`config.mk`:
```
export PLATFORM = asap7
export DESIGN_NAME = fifo_wr_arbiter
export DESIGN_NICKNAME = d
export VERILOG_FILES = /design/src/rtl/fifo_wr_arbiter_pkg.sv /design/src/rtl/fifo_wr_arbiter_rr_picker.sv /design/src/rtl/fifo_wr_arbiter.sv
export SDC_FILE = /design/constraint.sdc
export NUM_CORES = 1
export LEC_CHECK = 0
export BUFFER_PORTS_ARGS = -buffer_cell BUFx2_ASAP7_75t_R
export CELL_PAD_IN_SITES_DETAIL_PLACEMENT = 1
export CELL_PAD_IN_SITES_GLOBAL_PLACEMENT = 2
export CORE_ASPECT_RATIO = 0.75
export CORE_MARGIN = 0.75
export CORE_UTILIZATION = 30
export CORNER = BC
export CTS_BUF_LIST = BUFx16f_ASAP7_75t_R
export DETAILED_ROUTE_END_ITERATION = 8
export PLACE_DENSITY = 0.85
export SLEW_MARGIN = 20
export SYNTH_ARGS = -nofsm -noshare
export SYNTH_HDL_FRONTEND = slang
export SYNTH_HIERARCHICAL = 1
export SYNTH_MINIMUM_KEEP_SIZE = 0
export SYNTH_SLANG_ARGS = --single-unit
```
`constraint.sdc`:
```
# times in ps, capacitances in fF
create_clock -name clk -period 461 [get_ports clk]
set_clock_uncertainty 15 [all_clocks]
set_input_delay 92.2 -clock clk [delete_from_list [all_inputs] [get_ports clk]]
set_output_delay 92.2 -clock clk [all_outputs]
set_load 1 [all_outputs]
```
`src/rtl/fifo_wr_arbiter_pkg.sv`:
```
// Shared types and round-robin search helper for the FIFO write arbiter.
package fifo_arb_pkg;

  localparam int STAT_W  = 16;
  localparam int MAX_REQ = 16;
  localparam int IDX_W   = 4;

  typedef enum logic {IDLE, BURST} arb_state_e;

  // One-hot grant for the first set bit of req above last, wrapping modulo num.
  function automatic logic [MAX_REQ-1:0] rr_next(
    input logic [MAX_REQ-1:0] req,
    input logic [IDX_W-1:0]   last,
    input logic [IDX_W:0]     num
  );
    logic [MAX_REQ-1:0] gnt;
    logic [IDX_W:0]     idx;
    gnt = '0;
    for (int k = MAX_REQ; k >= 1; k--) begin
      idx = {1'b0, last} + (IDX_W+1)'(k);
      if (idx >= num) idx = idx - num;
      if (((IDX_W+1)'(k) <= num) && req[idx[IDX_W-1:0]]) begin
        gnt = '0;
        gnt[idx[IDX_W-1:0]] = 1'b1;
      end
    end
    return gnt;
  endfunction

endpackage

```
`src/rtl/fifo_wr_arbiter_rr_picker.sv`:
```
// Combinational round-robin picker: request vector and last owner in, one-hot grant and index out.
module rr_picker
  import fifo_arb_pkg::*;
#(
  parameter  int N  = 4,
  localparam int IW = $clog2(N)
) (
  input  logic [N-1:0]  req,
  input  logic [IW-1:0] last_idx,
  output logic [N-1:0]  gnt,
  output logic [IW-1:0] gnt_idx,
  output logic          any
);

  logic [MAX_REQ-1:0] gnt_full;
  logic               unused_gnt_hi;

  assign gnt_full      = rr_next(MAX_REQ'(req), IDX_W'(last_idx), (IDX_W+1)'(N));
  assign gnt           = gnt_full[N-1:0];
  assign unused_gnt_hi = ^gnt_full;
  assign any           = |req;

  always_comb begin
    gnt_idx = '0;
    for (int i = 0; i < N; i++) begin
      if (gnt[i]) gnt_idx = IW'(i);
    end
  end

endmodule

```
`src/rtl/fifo_wr_arbiter.sv`:
```
// Round-robin burst-locking write arbiter in front of a synchronous FIFO.
// Optional per-requester beat and stall counters are built when FIFO_WR_ARB_STATS_EN is defined.
//
// state | meaning
// IDLE  | no owner; arbitrate among valid requesters, no beat accepted
// BURST | owner holds the FIFO port until req_last or MAX_BURST beats
module fifo_wr_arbiter
  import fifo_arb_pkg::*;
#(
  parameter int NUM_REQ   = 4,
  parameter int WIDTH     = 8,
  parameter int MAX_BURST = 8
) (
  input  logic                       clk,
  input  logic                       rst,
  input  logic [NUM_REQ-1:0]         req_valid,
  input  logic [NUM_REQ-1:0]         req_last,
  input  logic [NUM_REQ*WIDTH-1:0]   req_data,
  output logic [NUM_REQ-1:0]         req_ready,
  input  logic                       fifo_full,
  output logic                       fifo_wen,
  output logic [WIDTH-1:0]           fifo_data_in,
  output logic [NUM_REQ-1:0]         grant,
`ifdef FIFO_WR_ARB_STATS_EN
  output logic [NUM_REQ*STAT_W-1:0]  beat_count,
  output logic [STAT_W-1:0]          stall_cycles,
`endif
  output logic                       busy
);

  localparam int IW    = $clog2(NUM_REQ);
  localparam int CNT_W = $clog2(MAX_BURST + 1);

  arb_state_e         state_q, state_d;
  logic [NUM_REQ-1:0] grant_q, grant_d;
  logic [IW-1:0]      owner_q, owner_d;
  logic [IW-1:0]      last_grant_q, last_grant_d;
  logic [CNT_W-1:0]   beat_cnt_q, beat_cnt_d;
  logic               busy_q, busy_d;

  logic [NUM_REQ-1:0] pick_gnt;
  logic [IW-1:0]      pick_idx;
  logic               pick_any;
  logic               accept;
  logic [CNT_W-1:0]   cnt_next;
  logic               done;

  rr_picker #(.N(NUM_REQ)) u_picker (
    .req      (req_valid),
    .last_idx (last_grant_q),
    .gnt      (pick_gnt),
    .gnt_idx  (pick_idx),
    .any      (pick_any)
  );

  // Handshake and write path are combinational so a beat lands in the same cycle it is accepted.
  always_comb begin
    req_ready    = '0;
    fifo_wen     = 1'b0;
    fifo_data_in = '0;
    accept       = 1'b0;
    if (!rst && state_q == BURST) begin
      req_ready[owner_q] = !fifo_full;
      accept             = req_valid[owner_q] && !fifo_full;
      fifo_wen           = accept;
      if (accept) fifo_data_in = req_data[owner_q*WIDTH +: WIDTH];
    end
  end

  assign cnt_next = beat_cnt_q + CNT_W'(1);
  assign done     = accept && (req_last[owner_q] || cnt_next == CNT_W'(MAX_BURST));

  always_comb begin
    state_d      = state_q;
    grant_d      = grant_q;
    owner_d      = owner_q;
    last_grant_d = last_grant_q;
    beat_cnt_d   = beat_cnt_q;
    busy_d       = busy_q;
    case (state_q)
      IDLE: begin
        if (pick_any) begin
          state_d = BURST;
          grant_d = pick_gnt;
          owner_d = pick_idx;
          busy_d  = 1'b1;
        end
      end
      BURST: begin
        if (done) begin
          state_d      = IDLE;
          grant_d      = '0;
          beat_cnt_d   = '0;
          last_grant_d = owner_q;
          busy_d       = 1'b0;
        end else if (accept) begin
          beat_cnt_d = cnt_next;
        end
      end
      default: state_d = IDLE;
    endcase
  end

  always_ff @(posedge clk) begin
    if (rst) begin
      state_q      <= IDLE;
      grant_q      <= '0;
      owner_q      <= '0;
      last_grant_q <= IW'(NUM_REQ - 1);
      beat_cnt_q   <= '0;
      busy_q       <= 1'b0;
    end else begin
      state_q      <= state_d;
      grant_q      <= grant_d;
      owner_q      <= owner_d;
      last_grant_q <= last_grant_d;
      beat_cnt_q   <= beat_cnt_d;
      busy_q       <= busy_d;
    end
  end

  assign grant = grant_q;
  assign busy  = busy_q;

`ifdef FIFO_WR_ARB_STATS_EN
  logic [NUM_REQ*STAT_W-1:0] beat_count_q, beat_count_d;
  logic [STAT_W-1:0]         stall_q, stall_d;

  always_comb begin
    beat_count_d = beat_count_q;
    stall_d      = stall_q;
    for (int i = 0; i < NUM_REQ; i++) begin
      if (accept && owner_q == IW'(i) && beat_count_q[i*STAT_W +: STAT_W] != '1)
        beat_count_d[i*STAT_W +: STAT_W] = beat_count_q[i*STAT_W +: STAT_W] + STAT_W'(1);
    end
    if (state_q == BURST && fifo_full && stall_q != '1) stall_d = stall_q + STAT_W'(1);
  end

  always_ff @(posedge clk) begin
    if (rst) begin
      beat_count_q <= '0;
      stall_q      <= '0;
    end else begin
      beat_count_q <= beat_count_d;
      stall_q      <= stall_d;
    end
  end

  assign beat_count   = beat_count_q;
  assign stall_cycles = stall_q;
`endif

endmodule

```
== Yosys cells after proc, flatten, opt, wreduce, memory -nomap -nowiden ==
Cells that the tools add are included.

* Register bits: 14
* Input bits: 43
* Output and inout port bits: 18

* Magnitude comparators: 14
* Mux-type cells: 48
* Equal/unequal tests: 3
* Bitwise logic cells: 2
* Shift-type cells: 1
* $add $sub $neg: 9
* Reductions and logical operators: 17

{| class="wikitable"
|+ Operator list
! operator !! number
|-
| 4-bit two-way mux || 13
|-
| 32-bit by 6-bit indexed part select with 8-bit output || 1
|-
| 5-bit by 3-bit greater-or-equal comparator with 1-bit output, second input constant || 4
|-
| 4-bit by 5-bit less-than comparator with 1-bit output, second input constant || 4
|-
| 1-bit two-way mux || 17
|-
| 1-bit binary-select mux with 4-bit select || 4
|-
| 1-bit demux with 4-bit select || 4
|-
| 4-bit by 1-bit greater-or-equal comparator with 1-bit output, second input constant || 4
|-
| 8-bit two-way mux || 2
|-
| 4-bit by 3-bit subtractor with 4-bit output, second input constant || 4
|-
| 1-bit logical AND || 8
|-
| 4-bit case mux with 2 select lines || 1
|-
| 2-bit AND reduction || 4
|-
| 2-bit by 2-bit adder with 3-bit output, second input constant || 2
|-
| 2-bit by 3-bit adder with 4-bit output, second input constant || 1
|-
| 4-bit by 1-bit adder with 4-bit output, second input constant || 1
|-
| 4-bit AND || 1
|-
| 1-bit binary-select mux with 2-bit select || 2
|-
| 4-bit == test, second input constant || 1
|-
| 2-bit two-way mux || 2
|-
| 1-bit case mux with 2 select lines || 2
|-
| 4-bit OR reduction || 1
|-
| 2-bit by 1-bit adder with 3-bit output, second input constant || 1
|-
| 2-bit by 3-bit less-than comparator with 1-bit output, second input constant || 1
|-
| other kinds (8) || 9
|}

== Depth between registers and ports, before layout ==
Gate-level depths: netlist of run 1.

* Word-level depth: 14
* Gate-level depth with buffers: 7
* Gate-level depth less buffers: 7

== Hierarchy ==
The synthesis of run 1 kept the hierarchy.

{| class="wikitable"
|+ Modules (own cells, without submodules)
! module !! cells each !! times used !! area an instance (sq um)
|-
| fifo_wr_arbiter || 139 || 1 || 15.455
|-
| rr_picker || 33 || 1 || 3.280
|}

== Least setup slack after synthesis of run 1 ==
No wires, ideal clock.

* Path kind: in2out
* Start point: input port req_valid[0]
* End point: output port fifo_data_in[0]
* Required time: 353.8 ps
* Setup slack: 169.6 ps
* Arrival: 184.2 ps
* Cell stages on the path: 5
* Path buffers: 0
* Cell sequence: NAND2x1 > OA211x2 > OR3x2 > INVx2 > OA211x2

* Cells in the longest elaborated chain, start to end: 5

{| class="wikitable"
|+ RTL lines
! what !! RTL line !! text
|-
| start: declaration || fifo_wr_arbiter.sv:16 || <nowiki>input logic [NUM_REQ-1:0] req_valid,</nowiki>
|-
| 1-bit binary-select mux with 2-bit select || fifo_wr_arbiter.sv:64 || <nowiki>accept = req_valid[owner_q] && !fifo_full;</nowiki>
|-
| 1-bit two-way mux (implied by the code) || fifo_wr_arbiter.sv:64 ||
|-
| 1-bit logical AND || fifo_wr_arbiter.sv:64 ||
|-
| 8-bit two-way mux || fifo_wr_arbiter.sv:66 || <nowiki>if (accept) fifo_data_in = req_data[owner_q*WIDTH +: WIDTH];</nowiki>
|-
| 8-bit two-way mux || fifo_wr_arbiter.sv:62 || <nowiki>if (!rst && state_q == BURST) begin</nowiki>
|-
| end: declaration || fifo_wr_arbiter.sv:22 || <nowiki>output logic [WIDTH-1:0] fifo_data_in,</nowiki>
|}

Every way passes these cells. The select of a mux whose other input is x is not followed.

== Final worst setup path of run 1 ==
* Start point: register owner_q[1]
* End point: output port fifo_data_in[7]

* Cells in the longest elaborated chain, start to end: 5
* Elaborated cells on any way between the ends: 6
* Those cells by class: 1 x shift; 4 x mux; 1 x reduce/logical

{| class="wikitable"
|+ RTL lines
! what !! RTL line !! text
|-
| start: declaration || fifo_wr_arbiter.sv:36 || <nowiki>logic [IW-1:0] owner_q, owner_d;</nowiki>
|-
| start signal: assignment || fifo_wr_arbiter.sv:115 || <nowiki>owner_q <= owner_d;</nowiki>
|-
| branches (longest 3 deep; another with 32-bit by 6-bit indexed part select with 8-bit output) || n/a ||
|-
| 8-bit two-way mux * || fifo_wr_arbiter.sv:66 ||
|-
| 8-bit two-way mux * || fifo_wr_arbiter.sv:62 ||
|}

Mark *: on every way between the ends. The select of a mux whose other input is x is not followed.

==> metrics.csv, run 1 <==
metric,value,unit
critPathCaptureType,primary output,
max_cap_viol_count,0,
grt_max_degree,25,
synth.largest_area_cell,DFFHQNx1,
ys_seq_area_frac,0.218,
synth_simple_gate_area_share,0.260,
final_cell_mix,"BUFx2, INVx1, OA211x2",
power.switching,0.0000482,W
worstPathMaxFanout,16,
start_util,0.306,
synth_comb_area_leader,compound AO/OA/AOI/OAI gates,
synth_area,18.7,sq um
arrival,266,ps
p_sw_frac,0.256,
ios,61,
whs,25.8,ps
wl,464,um
status,"finished, final reports clean",
coreArea,61.2,sq um
synth_top_area_frac,0.218,
max_freq,2.68,GHz
hp-start,busy$_SDFFE_PP0P_,
wl_m4,34,um
row_count,25,
ys.warnings.count,33,
cts_root_buf,BUFx16f,
fin_crit_sh,0.810,
power.share.sequential,0.282,
dp_cells,274,
power_density,7610,nW/um^2
finalMaxSlewViolations,0,
port_buffers,60,
nets,272,
routedWlPerCell,1.67,um
hp-class,register to register,
pwr-share-comb,0.286,
htreeDepth,1,
grt_usage,0.0668,
dp_hpwl,375,um
via_per_inst,6.10,
synthCells,172,
cp_data_required_time,354,ps
drive_above_1_share,0.601,
diodes,0,
syn_avg_cell_area,0.109,sq um
grt_remaining_overflow,0,
grt_pass1_vias,1713,
grt_pass1_wl,752,um
rsz0062_at_grt,no,
cts-resized-gates,0,
dr.pass1.iters,3,
postCtsSetupBuffers,0,
hold_violations,0,
clk_path_buf_depth,2,
die_h,8.34,um
vias,1696,
cp-startpoint,owner_q[1]$_SDFFE_PP0P_,
intPower,0.000140,W
fin_crit,373,ps
wl_m3,191,um
drt_iter0_markers,46,
synth_cell_type_count,30,
ant_nets,0,
die_x,10.6,um
synth-seq-cells,14,
tns,0,ps
synth_area_leaders,"DFFHQNx1, OA211x2, AO21x1",
clock-sinks,14,
die_area,88.7,sq um
worst_pin_slew,90.9,ps
cts_buffers,3,
drc,0,
relSlewSlack,0.716,
cts_tree,done,
wl_m2,199,um
setup_viol,0,
path_clk_slew,7,ps
final_cells,278,
hold_buffers,0,
synth_compound_area_frac,0.394,
syn-num-nets,215,
pwr-share-clk,0.432,
critical_path_class,register to primary output,
gp_congestion,0.541,
yosys.area_share.adder,0,
leakage,16.4,nW
crit_path_start_kind,register,
final_common_cell,BUFx2,
syn2layout_area_growth,31.9,%
peakVddDrop,2130,uV
clkLatencyLatePin,28,ps
synthXorXnorAreaFrac,0.0171,
reg2reg_from,owner_q[1]$_SDFFE_PP0P_,
registers in the layout, indices dropped and copies added (netlist names):
register      count
last_grant_q      2
owner_q           2
beat_cnt_q        4
busy              1
state_q           1
grant             4
final cells by class:
class	count	area, sq um
clock buffer	3	0.962
clock inverter	1	0.0583
fill	435	36.5
inverter	25	1.12
multi-input combinational	124	12.6
sequential	14	4.08
tap	50	1.46
timing repair buffer	61	4.46
final timing paths:
path,end,slack [ps],cells after the start
setup / recovery,fifo_data_in[7],88,6
hold / removal,busy$_SDFFE_PP0P_,26,1
setup reg to reg,beat_cnt_q[0]$_SDFFE_PP0P_,197,6
hold reg to reg,busy$_SDFFE_PP0P_,26,1
worst max-delay path: stages (launching register included):
cell      delay (ps)
DFFHQNx1          72
INVx2             29
OA211x2           40
OR3x2             37
INVx2             20
OA211x2           22
BUFx2             14
per-stage QoR:
stage                     area, sq um  worst slack (ps)  power [W]  utilization
final                            24.7              87.6   0.000188        0.404
after global routing             24.7              77.6   0.000193        0.404
after CTS                        24.7              86.8   0.000189        0.404
after detailed placement         23.7               114   0.000108        0.387
after global placement           23.7               115   0.000108        0.387
after floorplan                  18.7               170  0.0000957            -
layer usage:
layer | global-route usage | share of wire | vias to the layer above
M1 | - | - | 708
M2 | 0.157 | 0.43 | 863
M3 | 0.109 | 0.41 | 83
M4 | 0.0272 | 0.073 | 42
M5 | 0.0360 | 0.084 | 0
M6 | 0 | 0 | 0
M7 | 0 | 0 | -
kinds of logic (layout without fill, tap and decap cells):
family | count (synthesis) | count (layout)
simple gates | 54 | 54
flops | 14 | 14
buf+inv | 34 | 90
compound gates | 68 | 68
xor+xnor | 2 | 2
power groups by stage:
| stage | registers [W] | logic [W] | clock network (W) |
|---|---|---|---|
| 5_1_grt | 0.0000532 | 0.0000569 | 0.0000830 |
| 2_1_floorplan | 0.0000523 | 0.0000434 | 0 |
| 3_5_place_dp | 0.0000539 | 0.0000540 | 0 |
| 6_report | 0.0000529 | 0.0000538 | 0.0000812 |
| 3_3_place_gp | 0.0000539 | 0.0000538 | 0 |
| 4_1_cts | 0.0000530 | 0.0000542 | 0.0000819 |
synthesized netlist by cell type, drive strengths merged:
library cell	count
DFFHQN	14
XNOR2	1
AOI211	1
OA211	21
INV	25
NAND2	8
AND3	8
OR3	5
AOI21	3
OR4	1
OA21	13
AO32	2
AND2	20
OA22	1
XOR2	1
AO21	21
NOR2	2
OR2	10
AO22	2
BUF	9
AOI221	1
OAI21	2
OAI22	1
(Power assumes the default switching activity.)
==> inputs of run 2 (changes only) <==
Settings changed: ABC_AREA set to 1, CORE_UTILIZATION 30 to 31, PLACE_DENSITY 0.85 to 0.81.
Clock period 461 ps to 354 ps, I/O delays scaled along.
==> run 2 against run 1 <==
Against the previous run:
- non-clock buffer count unchanged
- wire length up 16%
- synthesized cell count increased by 21%
- area after synthesis up 26%
- final area increased by 19%
- critical path type unchanged
- critical endpoint is now fifo_data_in[5]
==> metrics.csv, run 2 <==
metric,value,unit,change
whs,28.8,ps,was 25.8 ps
final_common_cell,BUFx2,,unchanged
max_cap_viol_count,0,,unchanged
synthFlopType,DFFHQNx1,,unchanged
leakage,17.9,nW,was 16.4 nW
cts_root_buf,BUFx16f,,unchanged
peakVddDrop,6170,uV,was 2130 uV
finalMaxSlewViolations,0,,unchanged
htreeDepth,1,,unchanged
fin_crit_sh,0.839,,
grt_pass1_vias,1940,,"was 1,713"
critPathCaptureType,primary output,,unchanged
arrival,211,ps,was 266 ps
nets,309,,was 272
final_cell_mix,"BUFx2, NOR2x1, INVx1",,"was BUFx2, INVx1, OA211x2"
reg2reg_slack,95,ps,was 197 ps
hold_violations,0,,unchanged
syn2layout_area_growth,24.8,%,was 31.9%
grt_max_degree,19,,was 25
cts-resized-gates,0,,unchanged
power,0.000265,W,was 0.000188 W
worstPathMaxFanout,9,,was 16
die_area,105,sq um,was 88.7 sq um
dp_hpwl,436,um,was 375 um
fillers,524,,was 435
crit_path_start_kind,register,,unchanged
status,"finished, final reports clean",,unchanged
hp-class,register to register,,unchanged
dp_cells,315,,was 274
synth_commonest_cells,"NOR2x1, INVx1, NAND2x1",,"was INVx1, OA211x2, AO21x1"
synth_area,23.6,sq um,was 18.7 sq um
rsz0062_at_grt,no,,unchanged
dr.pass1.iters,2,,was 3
relSlewSlack,0.605,,was 0.716
ys.warnings.count,33,,unchanged
synthArstFlopShare,0,,unchanged
multi_input_area,16.7,sq um,was 12.6 sq um
coreArea,73.2,sq um,was 61.2 sq um
gp_congestion,0.576,,was 0.541
ant_nets,0,,unchanged
synth-seq-cells,14,,unchanged
path_clk_slew,7,ps,about the same
diodes,0,,unchanged
grt_remaining_overflow,0,,unchanged
seq_area,4.08,sq um,unchanged
synth_area_leaders,"DFFHQNx1, NOR2x1, OAI21x1",,"was DFFHQNx1, OA211x2, AO21x1"
postCtsSetupBuffers,0,,unchanged
hold_buffers,0,,unchanged
fin_crit,297,ps,
vias,1866,,"was 1,696"
final_cells,319,,was 278
routedWlPerCell,1.69,um,was 1.67 um
port_buffers,60,,unchanged
cts_tree,done,,unchanged
cp_data_required_time,268,ps,was 354 ps
synth_most_common_cell,NOR2x1,,was INVx1
drt_iter0_markers,15,,was 46
critical_path_class,register to primary output,,unchanged
tns,0,ps,unchanged
clkLatencyLatePin,27,ps,was 28 ps
worst_pin_slew,126,ps,was 90.9 ps
synthCells,208,,was 172
drive_above_1_share,0.434,,was 0.601
row_count,27,,was 25
syn-num-nets,251,,was 215
grt_usage,0.0654,,was 0.0668
drc,0,,unchanged
max_freq,3.37,GHz,
wl,539,um,was 464 um
clk_path_buf_depth,2,,unchanged
synth.largest_area_cell,DFFHQNx1,,unchanged
grt_pass1_wl,893,um,was 752 um
ys_seq_area_frac,0.173,,was 0.218
synth_top_area_frac,0.173,,was 0.218
clock-sinks,14,,unchanged
start_util,0.322,,was 0.306
via_per_inst,5.85,,was 6.10
die_x,11.6,um,was 10.6 um
ios,61,,unchanged
synth_cell_type_count,30,,unchanged
die_h,9.05,um,was 8.34 um
syn_avg_cell_area,0.113,sq um,was 0.109 sq um
cts_buffers,3,,unchanged
power_density,9010,nW/um^2,was 7610 nW/um^2
setup_viol,0,,unchanged
-- run 2: layout make-up --
cell class,count,share of cell area
Clock inverter,1,0.00198
Timing Repair Buffer,61,0.152
Clock buffer,3,0.0327
Sequential cell,14,0.139
Inverter,31,0.0550
Tap cell,54,0.0535
Multi-Input combinational cell,155,0.567
-- run 2: worst paths after layout --
path	from	to	cells past startpoint
worst max-delay path	owner_q[0]$_SDFFE_PP0P_	fifo_data_in[5]	4
worst max register to register	last_grant_q[0]$_SDFFE_PP1P_	grant[3]$_SDFFE_PP0P_	11
worst min register to register	beat_cnt_q[2]$_SDFFE_PP0P_	beat_cnt_q[3]$_SDFFE_PP0P_	2
worst min-delay path	beat_cnt_q[2]$_SDFFE_PP0P_	beat_cnt_q[3]$_SDFFE_PP0P_	2
-- run 2: power breakdown --
| group | switching, W | leakage (nW) | total [W] | internal (W) |
|---|---|---|---|---|
| clock | 0.0000283 | 1.01 | 0.000106 | 0.0000781 |
| combinational | 0.0000478 | 14.7 | 0.0000879 | 0.0000401 |
| sequential | 0.00000561 | 2.19 | 0.0000709 | 0.0000653 |
-- run 2: critical path: stages, from the launching register on --
cell and delay, ps:
DFFHQNx1 77, NOR2x1 43, AO22x1 31, OA21x2 17, BUFx2 13
-- run 2: stage by stage --
stage | cell area (sq um) | util | setup slack (ps)
final | 29.4 | 0.402 | 56.9
after global routing | 29.4 | 0.402 | 47.8
after CTS | 29.4 | 0.402 | 55.0
after detailed placement | 28.4 | 0.388 | 77.7
after global placement | 28.4 | 0.388 | 80.1
after floorplan | 23.6 | - | 103
-- run 2: kinds of logic (layout without fill, tap and decap cells) --
kind of cell    count (synthesis)  in the layout  share of synthesized area
compound gates                 66             66                      0.328
flops                          14             14                      0.173
simple gates                   86             86                      0.358
buf+inv                        39             96                      0.120
xor+xnor                        3              3                     0.0204
-- run 2: per-layer routing --
layer / GRT usage / part of all wire / wire, um / up-vias
M5: 0.0117 / 0.022 / 12 / 0
M1: - / - / - / 793
M2: 0.165 / 0.47 / 256 / 964
M4: 0.0334 / 0.10 / 56 / 22
M6: 0 / 0 / 0 / 0
M7: 0 / 0 / 0 / -
M3: 0.108 / 0.40 / 213 / 87
==> inputs of run 3 (changes only) <==
Clock period 354 ps to 280 ps, I/O delays scaled along.
==> run 3 against run 2 <==
Against the previous run:
- clock-buffer cell count did not move
- sequential cell count did not move
- clock power rose by 23%
- worst setup slack got worse by 37 ps
- register-to-register slack got worse by 51 ps
- global-route usage rose by 0.15 points
- core utilization rose by 0.40 points
- critical endpoint is now fifo_data_in[3]
==> metrics.csv, run 3 (synthesis results as in run 2) <==
metric,value,unit,change
leakage,18.4,nW,was 17.9 nW
cp_data_required_time,209,ps,was 268 ps
die_area,105,sq um,unchanged
hp-class,register to register,,unchanged
finalMaxSlewViolations,0,,unchanged
power_density,11200,nW/um^2,was 9010 nW/um^2
power,0.000332,W,was 0.000265 W
grt_usage,0.0668,,was 0.0654
vias,1877,,"was 1,866"
gp_congestion,0.568,,was 0.576
drc,0,,unchanged
critPathCaptureType,primary output,,unchanged
hold_buffers,0,,unchanged
worstPathMaxFanout,9,,unchanged
fin_crit_sh,0.927,,
power.switching,0.000100,W,was 0.0000817 W
dp_hpwl,452,um,was 436 um
die_x,11.6,um,unchanged
tns,0,ps,unchanged
postCtsSetupBuffers,0,,unchanged
htreeDepth,1,,unchanged
syn2layout_area_growth,26.0,%,was 24.8%
via_per_inst,5.83,,was 5.85
rr_worst_depth,11,,unchanged
path_clk_slew,7,ps,about the same
drive_above_1_share,0.440,,was 0.434
routedWlPerCell,1.69,um,about the same
grt_remaining_overflow,0,,unchanged
worstHoldPathCells,2,,unchanged
clock-sinks,14,,unchanged
nets,313,,was 309
grt_pass1_wl,909,um,was 893 um
fillers,486,,was 524
clkLatencyLatePin,27,ps,about the same
port_buffers,60,,unchanged
pwr-share-comb,0.347,,was 0.332
whs,29.4,ps,was 28.8 ps
p_sw_frac,0.303,,was 0.308
relSlewSlack,0.802,,was 0.605
final_common_cell,BUFx2,,unchanged
power.share.sequential,0.261,,was 0.267
cts_root_buf,BUFx16f,,unchanged
ios,61,,unchanged
arrival,189,ps,was 211 ps
cts_buffers,3,,unchanged
coreArea,73.2,sq um,unchanged
seq_area,4.08,sq um,unchanged
max_cap_viol_count,0,,unchanged
cts-resized-gates,0,,unchanged
status,"finished, final reports clean",,unchanged
max_freq,3.85,GHz,
final_cell_mix,"BUFx2, NOR2x1, INVx1",,unchanged
grt_max_degree,11,,was 19
clk_path_buf_depth,2,,unchanged
intPower,0.000231,W,was 0.000183 W
diodes,0,,unchanged
rsz0062_at_grt,no,,unchanged
cts_tree,done,,unchanged
pwr-share-clk,0.392,,was 0.401
dr.pass1.iters,2,,unchanged
wl,545,um,was 539 um
worst_pin_slew,63.3,ps,was 126 ps
drt_iter0_markers,22,,was 15
peakVddDrop,5230,uV,was 6170 uV
setup_ws,20.4,ps,was 56.9 ps
place_ws,33.9,ps,was 77.7 ps
ant_nets,0,,unchanged
row_count,27,,unchanged
die_h,9.05,um,unchanged
setup_viol,0,,unchanged
crit_path_start_kind,register,,unchanged
grt_pass1_vias,2010,,"was 1,940"
hold_violations,0,,unchanged
multi_input_area,16.7,sq um,unchanged
fin_crit,260,ps,
start_util,0.322,,unchanged
critical_path_class,register to primary output,,unchanged
[run 3: layout make-up]
class                   instances  area share
inverters                      31      0.0544
clock buffers                   3      0.0324
well taps                      54      0.0530
flip-flops and latches         14       0.137
repair buffers                 65       0.162
multi-input cells             155       0.561
[run 3: path summary, 6_finish.rpt]
path,startpoint,endpoint,slack (ps)
worst max-delay path,owner_q[1]$_SDFFE_PP0P_,fifo_data_in[3],20
worst min register to register,beat_cnt_q[2]$_SDFFE_PP0P_,beat_cnt_q[3]$_SDFFE_PP0P_,29
worst max register to register,last_grant_q[0]$_SDFFE_PP1P_,grant[2]$_SDFFE_PP0P_,44
worst min-delay path,beat_cnt_q[2]$_SDFFE_PP0P_,beat_cnt_q[3]$_SDFFE_PP0P_,29
[run 3: power groups by stage]
| stage | clock network [W] | logic [W] | registers (W) |
|---|---|---|---|
| 3_5_place_dp | 0 | 0.000116 | 0.0000880 |
| 5_1_grt | 0.000134 | 0.000122 | 0.0000869 |
| 4_1_cts | 0.000131 | 0.000116 | 0.0000867 |
| 3_3_place_gp | 0 | 0.000116 | 0.0000879 |
| 6_report | 0.000130 | 0.000115 | 0.0000866 |
| 2_1_floorplan | 0 | 0.0000949 | 0.0000859 |
[run 3: metal layers]
layer	vias up	GRT usage	wire length (um)
M6	0	0	0
M1	801	-	-
M3	97	0.114	213
M5	0	0.0180	21
M4	25	0.0349	62
M2	954	0.160	248
M7	-	0	0
[run 3: worst max-delay path, stage by stage (launching register included)]
cell	delay (ps)
DFFHQNx1	56
INVx3	20
NOR2x1	24
AO22x1	28
OA21x2	17
BUFx2	14
[run 3: metrics by stage]
stage | std cells | area, sq um | util
6_report | 322 | 29.7 | 0.406
5_1_grt | 322 | 29.7 | 0.406
4_1_cts | 322 | 29.7 | 0.406
3_5_place_dp | 319 | 28.8 | 0.393
3_3_place_gp | 319 | 28.8 | 0.393
2_1_floorplan | 208 | 23.6 | -
